**config.mk**
```make
export PLATFORM = asap7
export DESIGN_NAME = stack_ctrl
export DESIGN_NICKNAME = d
export VERILOG_FILES = /design/src/rtl/stack_ctrl.sv
export SDC_FILE = /design/constraint.sdc
export NUM_CORES = 1
export LEC_CHECK = 0
export ABC_AREA = 0
export BUFFER_PORTS_ARGS = -buffer_cell BUFx2_ASAP7_75t_R
export CAP_MARGIN = 10
export CELL_PAD_IN_SITES_DETAIL_PLACEMENT = 1
export CELL_PAD_IN_SITES_GLOBAL_PLACEMENT = 1
export CORE_ASPECT_RATIO = 1.4
export CORE_MARGIN = 1
export CORE_UTILIZATION = 24
export CORNER = TC
export DETAILED_ROUTE_END_ITERATION = 16
export GPL_TIMING_DRIVEN = 0
export HOLD_SLACK_MARGIN = 5.0
export PLACE_DENSITY_LB_ADDON = 0.1
export SLEW_MARGIN = 30
export SYNTH_ARGS = -nofsm -noshare
export SYNTH_HDL_FRONTEND = slang
export SYNTH_SLANG_ARGS = --single-unit
```
**constraint.sdc**
```tcl
# times in ps, capacitances in fF
create_clock -name clk -period 290 [get_ports clk]
set_clock_uncertainty 5 [all_clocks]
set_input_delay 29 -clock clk [delete_from_list [all_inputs] [get_ports clk]]
set_output_delay 29 -clock clk [all_outputs]
set_load 10 [all_outputs]
```
**src/rtl/stack_ctrl.sv**
```systemverilog
// Stack controller: PUSH/POP/CALL/RET sequencing against a byte RAM.
// Optional overflow/underflow guard enabled by defining STACK_GUARD_EN.
module stack_ctrl (
    input  logic        clk,
    input  logic        rst,
    input  logic        req_push,
    input  logic        req_pop,
    input  logic        req_call,
    input  logic        req_ret,
    input  logic [7:0]  push_data,
    input  logic [15:0] call_pc,
    input  logic        sp_wr,
    input  logic [7:0]  sp_wdata,
    output logic        busy,
    output logic        done,
    output logic [7:0]  sp,
    output logic [7:0]  pop_data,
    output logic [15:0] ret_pc,
    output logic        ovf,
    output logic        ram_rd,
    output logic        ram_wr,
    output logic        ram_is_bit_addr,
    output logic [7:0]  ram_addr,
    output logic [7:0]  ram_in_data,
    input  logic [7:0]  ram_out_data
);

    typedef enum logic [2:0] {
        IDLE, WR1, WR2, RD1, RD2, CAP, DONE
    } state_t;

    state_t      state;
    logic        two;
    logic [15:0] lat;
    logic        any_req;
    logic        is_wr;
    logic        hit;
    logic        guard_call;
    logic        guard_ret;
    logic        guard_push;
    logic        guard_pop;

`ifdef STACK_GUARD_EN
    assign guard_call = (sp >= 8'h7E);
    assign guard_push = (sp >= 8'h7F);
    assign guard_ret  = (sp <  8'h09);
    assign guard_pop  = (sp <  8'h08);
`else
    assign guard_call = 1'b0;
    assign guard_push = 1'b0;
    assign guard_ret  = 1'b0;
    assign guard_pop  = 1'b0;
`endif

    assign any_req = req_call | req_ret | req_push | req_pop;
    assign is_wr   = req_call | (~req_ret & req_push);
    assign hit     = req_call ? guard_call :
                     req_ret  ? guard_ret  :
                     req_push ? guard_push : guard_pop;

    assign ram_is_bit_addr = 1'b0;

    // Sequencer: state, stack pointer, results and registered RAM strobes
    always_ff @(posedge clk) begin
        if (!rst) begin
            state       <= IDLE;
            sp          <= 8'h07;
            busy        <= 1'b0;
            done        <= 1'b0;
            ovf         <= 1'b0;
            pop_data    <= 8'h00;
            ret_pc      <= 16'h0000;
            two         <= 1'b0;
            lat         <= 16'h0000;
            ram_rd      <= 1'b1;
            ram_wr      <= 1'b0;
            ram_addr    <= 8'h07;
            ram_in_data <= 8'h00;
        end else begin
            done <= 1'b0;
            unique case (state)
                IDLE: begin
                    ram_rd      <= 1'b1;
                    ram_wr      <= 1'b0;
                    ram_in_data <= 8'h00;
                    ram_addr    <= sp;
                    if (any_req) begin
                        busy <= 1'b1;
                        two  <= req_call | req_ret;
                        lat  <= req_call ? call_pc : {8'h00, push_data};
                        if (hit) begin
                            ovf   <= 1'b1;
                            done  <= 1'b1;
                            state <= DONE;
                        end else if (is_wr) begin
                            state       <= WR1;
                            ram_rd      <= 1'b0;
                            ram_wr      <= 1'b1;
                            ram_addr    <= sp + 8'd1;
                            ram_in_data <= req_call ? call_pc[7:0] : push_data;
                        end else begin
                            state <= RD1;
                        end
                    end else if (sp_wr) begin
                        sp       <= sp_wdata;
                        ram_addr <= sp_wdata;
                        ovf      <= 1'b0;
                    end
                end
                WR1: begin
                    if (two) begin
                        state       <= WR2;
                        ram_addr    <= sp + 8'd2;
                        ram_in_data <= lat[15:8];
                    end else begin
                        state       <= DONE;
                        done        <= 1'b1;
                        sp          <= sp + 8'd1;
                        ram_rd      <= 1'b1;
                        ram_wr      <= 1'b0;
                        ram_addr    <= sp + 8'd1;
                        ram_in_data <= 8'h00;
                    end
                end
                WR2: begin
                    state       <= DONE;
                    done        <= 1'b1;
                    sp          <= sp + 8'd2;
                    ram_rd      <= 1'b1;
                    ram_wr      <= 1'b0;
                    ram_addr    <= sp + 8'd2;
                    ram_in_data <= 8'h00;
                end
                RD1: begin
                    if (two) begin
                        state    <= RD2;
                        ram_addr <= sp - 8'd1;
                    end else begin
                        state    <= CAP;
                        ram_addr <= sp;
                    end
                end
                RD2: begin
                    state        <= CAP;
                    ret_pc[15:8] <= ram_out_data;
                    ram_addr     <= sp;
                end
                CAP: begin
                    state <= DONE;
                    done  <= 1'b1;
                    if (two) begin
                        ret_pc[7:0] <= ram_out_data;
                        sp          <= sp - 8'd2;
                        ram_addr    <= sp - 8'd2;
                    end else begin
                        pop_data <= ram_out_data;
                        sp       <= sp - 8'd1;
                        ram_addr <= sp - 8'd1;
                    end
                end
                DONE: begin
                    state    <= IDLE;
                    busy     <= 1'b0;
                    ram_addr <= sp;
                end
                default: begin
                    state <= IDLE;
                    busy  <= 1'b0;
                end
            endcase
        end
    end

endmodule

```
== Word-level counts from Yosys, hierarchy flattened ==
Index checks and enable logic that the tools add are counted.

* Mux-type cells: 35
* Equal/unequal tests: 9
* Bitwise operators: 9
* Reduce and logical (&&, ||, !) cells: 14
* Add/subtract/negate cells: 4

{| class="wikitable"
|+ Operators by type and width
! kind !! number
|-
| 2-to-1 mux 8 bit || 12
|-
| one-hot mux 8 bit (6 select lines) || 1
|-
| one-hot mux 8 bit (4 select lines) || 1
|-
| one-hot mux 8 bit (3 select lines) || 1
|-
| 2-to-1 mux 16 bit || 1
|-
| one-hot mux 3 bit (5 select lines) || 1
|-
| 2-to-1 mux 1 bit || 11
|-
| AND reduction 2 bit || 5
|-
| == test 3 bit (second input constant) || 3
|-
| adder 8 x 1 -> 8 bit (second input constant) || 1
|-
| adder 8 x 2 -> 8 bit (second input constant) || 1
|-
| subtractor 8 x 1 -> 8 bit (second input constant) || 1
|-
| subtractor 8 x 2 -> 8 bit (second input constant) || 1
|-
| == test 3 x 2 -> 1 bit (second input constant) || 2
|-
| 2-to-1 mux 3 bit || 2
|-
| != test 2 bit (second input constant) || 3
|-
| one-hot mux 1 bit (3 select lines) || 2
|-
| AND reduction 3 bit || 2
|-
| nonzero test 6 bit || 1
|-
| OR reduction 5 bit || 1
|-
| inverter 1 bit || 4
|-
| OR 1 bit || 4
|-
| one-hot mux 1 bit (2 select lines) || 2
|-
| nonzero test 4 bit || 1
|-
| other kinds (6) || 7
|}

* Input port bits: 47
* Output and inout bits: 54
* Flip-flop bits (word level): 73
* Logic and storage cells: 85

== Longest topological paths before layout ==
Gate-level depths: netlist (run 1).

* Word-level depth: 6
* Gate-level depth with buffers: 8
* Depth with buffers taken out: 6

== Worst setup path after synthesis (run 1) ==
Ideal clock, no wire load.

* Path kind: reg-to-reg
* From: reg sp[4]
* To: reg sp[7]
* Setup time: 6.8 ps
* Period minus slack after synthesis: 317.5 ps
* Arrival time: 305.7 ps
* Path slack: -27.5 ps
* Required time: 278.2 ps
* Path buffers: 2
* Stages on the path, launching flop included: 9
* Cell sequence: DFFHQNx1 > BUFx6f > OR5x1 > BUFx3 > OR3x1 > XNOR2x1 > AO32x1 > OR4x1 > OA211x2

* Longest elaborated chain between the ends: 3
* Elaborated cells between the ends (all ways): 7
* Those cells by class: add/sub: 4; mux: 3

{| class="wikitable"
|+ RTL lines
! what !! RTL line !! RTL
|-
| from (decl) || 16 || <nowiki>output logic [7:0] sp,</nowiki>
|-
| from (signal assigned) || 105 || <nowiki>sp <= sp_wdata;</nowiki>
|-
| from (signal assigned) || 118 || <nowiki>sp <= sp + 8'd1;</nowiki>
|-
| from (signal assigned) || 128 || <nowiki>sp <= sp + 8'd2;</nowiki>
|-
| subtractor 8 x 1 -> 8 bit, or another cell as far along || 157 || <nowiki>sp <= sp - 8'd1;</nowiki>
|-
| 2-to-1 mux 8 bit, on equally long branches || 151, 111 ||
|-
| one-hot mux 8 bit (4 select lines) * || 81 || <nowiki>unique case (state)</nowiki>
|}

Mark *: on every way between the ends. The rest lies on a longest branch, timed or not. The select of a mux whose other input is x is not followed.
A chain may end at the register's enable or synchronous reset.

== Worst setup path after layout (run 1) ==
* From: reg sp[1]
* To: reg sp[7]

The elaborated chain is that of the path after synthesis.

==> results of run 1 <==
repair_timing:
item	in CTS	in global routing
pin swaps	19	22
hold endpoints to repair	32	10
resized for setup	60	25
hold buffers	16	4
setup buffers	33	19
endpoints found under the setup margin	36	24
registers in the layout (all words and copies together) (netlist names), 3 cells and up:
register / count
ret_pc: 16
lat: 8
pop_data: 8
ram_addr: 8
ram_in_data: 8
sp: 8
state: 3
area by class of cell:
type / count / area, µm²
Multi-Input combinational cell: 350 / 37.8
Buffer: 41 / 4.20
Fill cell: 1531 / 171
Inverter: 76 / 3.54
Clock buffer: 12 / 1.91
Tie cell: 2 / 0.0875
Timing Repair Buffer: 169 / 14.1
Clock inverter: 4 / 0.539
Tap cell: 140 / 4.08
Sequential cell: 64 / 18.7
worst paths after layout:
kind	from	endpoint	cells after the start
worst max-delay path	sp[1]	sp[7]	7
worst max register to register	sp[1]	sp[7]	7
worst min-delay path	ram_out_data[1]	pop_data[1]	3
worst min register to register	ram_addr[2]	ram_addr[2]	1
cell usage after synthesis (13+ instances only):
master and number:
AND2x2 20, AND3x1 20, AO21x1 44, AO32x1 19, BUFx2 43, DFFHQNx1 64
INVx1 75, NAND2x1 45, NOR2x1 18, OA211x2 44, OA21x2 39, OR3x1 13
cells by family after synthesis:
group / after synthesis
AOI/OAI and AO/OA: 184
xor gates and xnor gates: 14
buffers and inverters: 123
DFF: 64
other: 1
and+or+nand+nor: 152
per-layer routing:
| layer | vias to the layer above | part of all wire [%] | routed length, µm |
|---|---|---|---|
| M6 | 0 | 0 | 0 |
| M1 | 2230 | - | - |
| M5 | 0 | 3.3 | 75 |
| M2 | 3195 | 38 | 855 |
| M3 | 290 | 53 | 1200 |
| M7 | - | 0 | 0 |
| M4 | 72 | 6.4 | 146 |
report_power, final:
part / switching (mW) / total [mW] / internal (mW)
combinational: 0.609 / 1.06 / 0.454
sequential: 0.0390 / 0.407 / 0.368
clock: 0.113 / 0.249 / 0.137
through the flow:
| step | util (%) | setup WS [ps] | power [mW] | area [µm²] | cells |
|---|---|---|---|---|---|
| 2_1_floorplan | - | -21.4 | 1.16 | 62.4 | 539 |
| 3_5_place_dp | 28.7 | -65.2 | 1.33 | 73.6 | 776 |
| 5_1_grt | 33.2 | -19.6 | 1.78 | 84.9 | 858 |
| 6_report | 33.2 | -15.6 | 1.72 | 84.9 | 858 |
| 4_1_cts | 32.3 | -31.1 | 1.69 | 82.7 | 838 |
| 3_3_place_gp | 28.7 | -66.4 | 1.33 | 73.6 | 776 |
worst max-delay path, cell delays in order, from the launching register on:
cell,delay [ps]
DFFHQNx1,55
BUFx6f,23
OR5x1,53
OR3x1,41
XNOR2x1,25
AO32x1,31
OR4x1,32
OA211x2,36
==> reports/summary.txt, run 1 <==
Port Buffers: 97
Slew @ Worst Pin: 84.3 ps
via count of the first global-routing pass: 5609
Yosys top cell by area: DFFHQNx1
top post-synthesis cells by area: DFFHQNx1 30%, OA211x2 8.2%, OA21x2 6.4%, NAND2x1 6.3%, AO21x1 6.2%
Setup crit end kind: flop
die area: 329 µm²
main combinational cell family by area after synthesis: compound AO/OA/AOI/OAI gates
CP Data Arrival Time: 362 ps
R2R Setup Slk: -16 ps
Pins Over Slew Limit: 0
simple-gate portion of the synthesized area: 22.2%
Leak: 83.7 nW
Compound-Gate Fraction of Synth Area: 33.1%
Tmin final: 306 ps
WL final: 2270 µm
CTS tree: done
Max clock buf depth: 2
Main synth FF type: DFFHQNx1
GR Util M4: 2.17%
status: complete, but fails checks
nets: 760
Max VDD drop: 3.33 mV
total core area: 256 µm²
final setup fails: 9
GRT M2 Usage: 16.8%
global-route usage over all layers: 8.32%
worst skew pair latency: 65 ps
Worst Hold Class: in2reg
Yosys reg bits: 64
setup TNS: -51.8 ps
Adder-Cell Fraction of Synth Area: 0%
post-synth cell types: 36
Max transition margin: 73.7%
Hold Slack: 9.19 ps
XOR/XNOR Fraction of Synth Area: 3.63%
fin worst setup slack: -15.6 ps
crit share post-route: 105%
P per Cell Area: 20200 nW/µm²
failing checks: negative setup slack
drt first-iter violations: 122
via count: 5787
gr ovfl total: 0
CP Launch Type: flop
number of top-level pins: 101
post-route antenna net violation count: 0
die width: 15.6 µm
syn_area_per_cell: 0.116 µm²
RSZ-0062 raised after global routing: true
drt pass-1 iters: 4
Area Growth Syn to Fin: 36.4%
maximum clock rate: 3270 MHz
gr busiest metal: M3
GPL Wtd Cong: 0.571
Yosys top cell area share: 30.0%
hpwl dp: 1660 µm
Num Clock Sinks: 64
n_diodes: 0
most frequent cells in the layout: 136 x BUFx2, 64 x INVx1, 63 x DFFHQNx1
largest net degree at the start of global routing: 18
Post-Synthesis Cell Area: 62.3 µm²
Worst-path clk slew: 24 ps
Worst Path Required: 347 ps
global-route wire length before repair: 3280 µm
Via density: 6.74
DR WL/cell: 2.65 µm
post-route DRC violation count: 0
leading cell type in the layout, fill and taps excluded: BUFx2
asr flop ratio synth: 0%
share of layout cells above drive strength 1: 53.8%
root buf cell: BUFx4
Starting Density: 24.3%
GR Util M3: 18.7%
CP max FO: 5
post-synthesis sequential area ratio: 30.0%
Crit Path Class: reg2reg
Hold Violations, Final: 0
max cap viols: 0
CTS Buf Count: 9
H-Tree Depth: 3
Mapped Cells: 538
Chip Height: 21.1 µm
row count: 70
total number of yosys warnings: 1
No activity file was read; power rests on OpenSTA's default activity.
==> inputs of run 2 (changes only) <==
- clock period: 290 -> 300 ps (I/O delays scaled with it)
==> run 2 against run 1 <==
The run still ends with negative setup slack unresolved. Die area unchanged. Largest cell class unchanged. Final cell count decreased by 1.7%. Non-clock buffer count decreased by 15. Critical endpoint unchanged. Total power decreased by 8.9%. Sequential power decreased by 3%. Sequential share of layout area increased by 0.99 points. Hold slack about the same. Largest power group unchanged. Flip-flop and latch count unchanged. Register-to-register slack about the same. First-iteration DRC count decreased by 4.1%.
==> reports/summary.txt, run 2 (synthesis results as in run 1) <==
status: complete, but fails checks
failing checks: negative setup slack
share of layout cells above drive strength 1: 51.6% (-2.1 points)
Worst Hold Depth: 3 (unchanged)
max cap viols: 0 (unchanged)
Hold Violations, Final: 0 (unchanged)
drt pass-1 iters: 4 (unchanged)
crit share post-route: 105% (-0.16 points)
reg2reg end: sp[7]
n_diodes: 0 (unchanged)
Worst-path clk slew: 25 ps (about the same)
Area Growth Syn to Fin: 30.5%
gr ovfl total: 0 (unchanged)
RSZ-0062 raised after global routing: true
switching power: 709 µW (-6.8%)
CP Launch Type: flop
fin worst setup slack: -15.7 ps (-0.0496 ps)
Switching Fraction: 45.3% (+1.0 points)
post-route DRC violation count: 0 (unchanged)
nets: 745 (-2.0%)
CTS tree: done
Worst Hold End: ram_addr[4]
power share of the clock group: 13.4% (-1.1 points)
Worst Hold Class: in2reg
worst r2r src: sp[3]
CTS Buf Count: 9 (unchanged)
die area: 329 µm² (unchanged)
Starting Density: 24.3% (unchanged)
R2R Setup Slk: -16 ps (about the same)
GPL Wtd Cong: 0.556 (-2.5%)
CP max FO: 10 (+5)
Final Power: 1.57 mW (-8.9%)
Logic pwr share: 61.4% (-0.4 points)
number of top-level pins: 101 (unchanged)
via count: 5596 (-3.3%)
global-route usage over all layers: 7.99% (-0.34 points)
Num Clock Sinks: 64 (unchanged)
Worst Path Required: 356 ps (+10 ps)
row count: 70 (unchanged)
sequential share of power: 25.2% (+1.5 points)
largest net degree at the start of global routing: 12 (-6)
hold path startpoint: rst
final setup fails: 2 (-7)
root buf cell: BUFx4
max reg flops: 16 (unchanged)
post-place setup slack: -60.0 ps (+5.18 ps)
worst skew pair latency: 65 ps (about the same)
Pins Over Slew Limit: 0 (unchanged)
global-route wire length before repair: 3170 µm (-3.4%)
M4 WL: 129 µm (-12%)
leading cell type in the layout, fill and taps excluded: BUFx2
H-Tree Depth: 3 (unchanged)
Chip Height: 21.1 µm (unchanged)
R2R depth: 7 (unchanged)
CP Data Arrival Time: 372 ps (+10 ps)
Critical Path Start: sp[3]
post-route antenna net violation count: 0 (unchanged)
drt first-iter violations: 117 (-4.1%)
Slew @ Worst Pin: 77.0 ps (-7.28 ps)
P_int: 857 µW (-11%)
via count of the first global-routing pass: 5515 (-1.7%)
Leak: 77.0 nW (-8.0%)
WL final: 2150 µm (-5.5%)
maximum clock rate: 3170 MHz (-3.2%)
Setup crit end kind: flop
Tmin final: 316 ps (+10.0 ps)
Max VDD drop: 3.32 mV (-0.44%)
Max transition margin: 75.9% (+2.3 points)
Crit Path Class: reg2reg
Via density: 6.64 (-1.6%)
Port Buffers: 97 (unchanged)
most frequent cells in the layout: 142 x BUFx2, 69 x INVx1, 63 x DFFHQNx1
Max clock buf depth: 2 (unchanged)
wl on M2: 840 µm (-1.8%)
DR WL/cell: 2.55 µm (-3.9%)
die width: 15.6 µm (unchanged)
routed wl M3: 1120 µm (-6.1%)
total core area: 256 µm² (unchanged)
P per Cell Area: 19300 nW/µm² (-4.8%)
Top reg by flops: ret_pc
hpwl dp: 1600 µm (-3.9%)
==> run 2: cell count changes in the layout (fill, tap and decap cells not counted), sizes merged <==
cell / delta
BUF: -14
CKINVDC: -1
==> run 2: how the worst max path moves through the flow <==
stage	to	slack, ps
floorplan	sp[7]	-11
global placement	sp[7]	-55
detailed placement	sp[7]	-60
CTS	sp[7]	-19
global route	sp[7]	-22
finish	sp[7]	-16
==> run 2: repair_timing <==
item,in CTS,in global routing
pin swaps,7,12
gates resized for setup,29,17
setup buffers,18,20
endpoints found under the hold margin,32,0
hold buffers,16,0
endpoints found under the setup margin,35,21
==> run 2: cell type report <==
class                      count  area, µm²
tie                            2     0.0875
multi-input combinational    350       37.4
sequential                    64       18.7
timing repair buffer         151       11.9
buffer                        44       3.86
inverter                      76       3.46
fill                        1550        175
clock inverter                 3      0.262
tap                          140       4.08
clock buffer                  13       1.62
==> run 2: critical path, stage by stage, from the launching register on <==
cell,delay (ps)
DFFHQNx1,58
BUFx3,33
AND5x2,52
AND3x1,29
XNOR2x2,40
AND2x2,21
OR4x1,36
OA211x2,35
==> run 2: metal layers <==
| metal | vias up | global-route usage [%] | part of all wire [%] |
|---|---|---|---|
| M1 | 2199 | - | - |
| M3 | 266 | 17.8 | 52 |
| M6 | 0 | 0 | 0 |
| M5 | 0 | 1.79 | 2.6 |
| M7 | - | 0 | 0 |
| M2 | 3061 | 16.8 | 39 |
| M4 | 70 | 2.03 | 6.0 |
==> run 2: through the flow <==
step                setup TNS (ps)  std cells  cell area [µm²]  utilization [%]  hold WS [ps]
finish                       -20.0        843             81.3             31.7          9.22
global route                 -40.0        843             81.3             31.7          5.69
CTS                          -24.0        825             79.1             30.9          7.52
detailed placement            -736        776             73.5             28.7          48.1
global placement              -640        776             73.5             28.7          48.3
floorplan                    -35.6        539             62.4                -          42.4
==> run 2: power by group through the flow <==
stage	Sequential (mW)	Clock, mW	Combinational, mW
3_5_place_dp	0.407	0	0.876
5_1_grt	0.400	0.223	0.997
2_1_floorplan	0.400	0	0.718
3_3_place_gp	0.408	0	0.874
4_1_cts	0.395	0.214	0.926
6_report	0.395	0.209	0.962
==> inputs of run 3 (changes only) <==
- HOLD_SLACK_MARGIN: 5.0 -> 2.0
- SETUP_SLACK_MARGIN: default -> 2.0
==> run 3 against run 2 <==
The run still ends with negative setup slack unresolved. Utilization increased by 0.097 points. Clock power hardly changed. Critical path type unchanged. Die area stayed put. Via count increased by 0.39%. Combinational power up 0.4%. Routed wire length rose by 0.28%. Setup slack lost 0.62 ps. First-iteration DRC count increased by 17%. Flip-flop and latch count stayed put.
==> reports/summary.txt, run 3 (synthesis results as in run 1) <==
status: complete, but fails checks
failing checks: negative setup slack
WP depth: 7 (unchanged)
number of top-level pins: 101 (unchanged)
via count: 5618 (+0.39%)
via count of the first global-routing pass: 5550 (+0.63%)
CTS tree: done
Chip Height: 21.1 µm (unchanged)
max cap viols: 0 (unchanged)
setup TNS: -19.2 ps (+0.801 ps)
Finished Cell Area: 81.5 µm² (+0.30%)
drt first-iter violations: 137 (+17%)
CP Launch Type: flop
Pins Over Slew Limit: 0 (unchanged)
gr ovfl total: 0 (unchanged)
final setup fails: 2 (unchanged)
R2R Setup Slk: -16 ps (about the same)
worst r2r src: sp[3]
Worst Path Required: 357 ps (about the same)
crit share post-route: 105% (+0.21 points)
Num Clock Sinks: 64 (unchanged)
Worst Hold Class: in2reg
Reg area: 18.7 µm² (unchanged)
Worst-path clk slew: 26 ps (about the same)
die width: 15.6 µm (unchanged)
post-route antenna net violation count: 0 (unchanged)
Slew @ Worst Pin: 77.9 ps (+0.921 ps)
Starting Density: 24.3% (unchanged)
global-route usage over all layers: 8.00% (+0.019 points)
Leak: 77.2 nW (+0.35%)
share of layout cells above drive strength 1: 51.8% (+0.14 points)
M4 WL: 121 µm (-6.2%)
P per Cell Area: 19300 nW/µm² (about the same)
Finished Core Util: 31.8% (+0.097 points)
Area Growth Syn to Fin: 30.9%
Max VDD drop: 3.32 mV (-0.12%)
Crit Path Class: reg2reg
Port Buffers: 97 (unchanged)
routed wl M3: 1140 µm (+1.6%)
most frequent cells in the layout: 142 x BUFx2, 68 x INVx1, 63 x DFFHQNx1
Max clock buf depth: 2 (unchanged)
Critical Path Start: sp[3]
n_diodes: 0 (unchanged)
Top reg by flops: ret_pc
root buf cell: BUFx4
Via density: 6.66 (+0.39%)
wl on M2: 847 µm (+0.83%)
Max transition margin: 75.6% (-0.29 points)
hpwl dp: 1600 µm (unchanged)
slowest library cell on the worst path: DFFHQNx1
CP max FO: 10 (unchanged)
RSZ-0062 raised after global routing: true
die area: 329 µm² (unchanged)
R2R depth: 7 (unchanged)
Placed Area: 73.5 µm² (unchanged)
GPL Wtd Cong: 0.556 (unchanged)
Crit path buffers/inverters: 1 (unchanged)
area of the multi-input gates: 37.6 µm² (+0.70%)
Setup crit end kind: flop
H-Tree Depth: 3 (unchanged)
global-route wire length before repair: 3180 µm (+0.32%)
post-route DRC violation count: 0 (unchanged)
dpl cells: 776 (unchanged)
maximum clock rate: 3160 MHz (-0.20%)
total core area: 256 µm² (unchanged)
DR WL/cell: 2.55 µm (+0.28%)
WL final: 2150 µm (+0.28%)
drt pass-1 iters: 4 (unchanged)
CP Data Arrival Time: 373 ps (about the same)
Hold Slack: 9.34 ps (+0.120 ps)
row count: 70 (unchanged)
max reg flops: 16 (unchanged)
worst-path cell chain: BUFx3 > AND5x2 > AND3x1 > XNOR2x2 > AND2x2 > OR4x1 > OA211x2
post-route non-filler standard cell count: 843 (unchanged)
CP top delay family: simple AND/OR/NAND/NOR gates
CP Capture Point: sp[7]
CTS Buf Count: 9 (unchanged)
fin worst setup slack: -16.3 ps (-0.621 ps)
worst skew pair latency: 65 ps (about the same)
Hold Violations, Final: 0 (unchanged)
largest net degree at the start of global routing: 12 (unchanged)
Tmin final: 316 ps (+0.621 ps)
nets: 745 (unchanged)
leading cell type in the layout, fill and taps excluded: BUFx2
Fill cells: 1550 (unchanged)
largest stage delay on the critical path: 59 ps (about the same)
reg2reg end: sp[7]
run 3: timing repair:
item                                    in CTS  in global routing
hold buffers                                16                  0
setup buffers                               20                 18
endpoints found under the setup margin      35                 14
pin swaps                                    9                 12
endpoints found under the hold margin       32                  0
gates resized for setup                     34                 17
run 3: worst min path at each step:
stage	cells past startpoint	slack, ps	start	endpoint
floorplan	2	42	rst	ram_addr[4]
global placement	1	48	ram_addr[2]	ram_addr[2]
detailed placement	1	48	ram_addr[2]	ram_addr[2]
CTS	3	8	ram_out_data[4]	ret_pc[4]
global route	3	6	ram_out_data[3]	ret_pc[11]
finish	3	9	rst	ram_addr[4]
run 3: worst register-to-register path, stage by stage, from the launching register on:
cell      delay [ps]
DFFHQNx1          59
BUFx3             33
AND5x2            53
AND3x1            30
XNOR2x2           40
AND2x2            21
OR4x1             36
OA211x2           36
run 3: power by group:
part           internal, mW  switching, mW
Clock                 0.105          0.105
Combinational         0.400          0.566
Sequential            0.356         0.0399
Total                 0.860          0.711
run 3: final cells by class:
cell class,instances,share of cell area [%]
Multi-Input combinational cell,350,46.1
Sequential cell,64,22.9
Timing Repair Buffer,151,14.5
Tap cell,140,5.01
Buffer,44,4.74
Inverter,76,4.26
Clock buffer,13,1.98
Clock inverter,3,0.322
Tie cell,2,0.107
run 3: stage by stage:
step,worst slack (ps),power (mW)
6_report,-16.3,1.57
5_1_grt,-21.9,1.62
4_1_cts,-18.5,1.54
3_5_place_dp,-60.0,1.28
3_3_place_gp,-55.4,1.28
2_1_floorplan,-11.4,1.12
run 3: per-layer routing:
metal | up-vias | track usage [%] | share of wire (%)
M1 | 2199 | - | -
M2 | 3094 | 16.8 | 39
M3 | 267 | 17.9 | 53
M4 | 58 | 2.03 | 5.6
M5 | 0 | 1.79 | 2.0
M6 | 0 | 0 | 0
M7 | - | 0 | 0
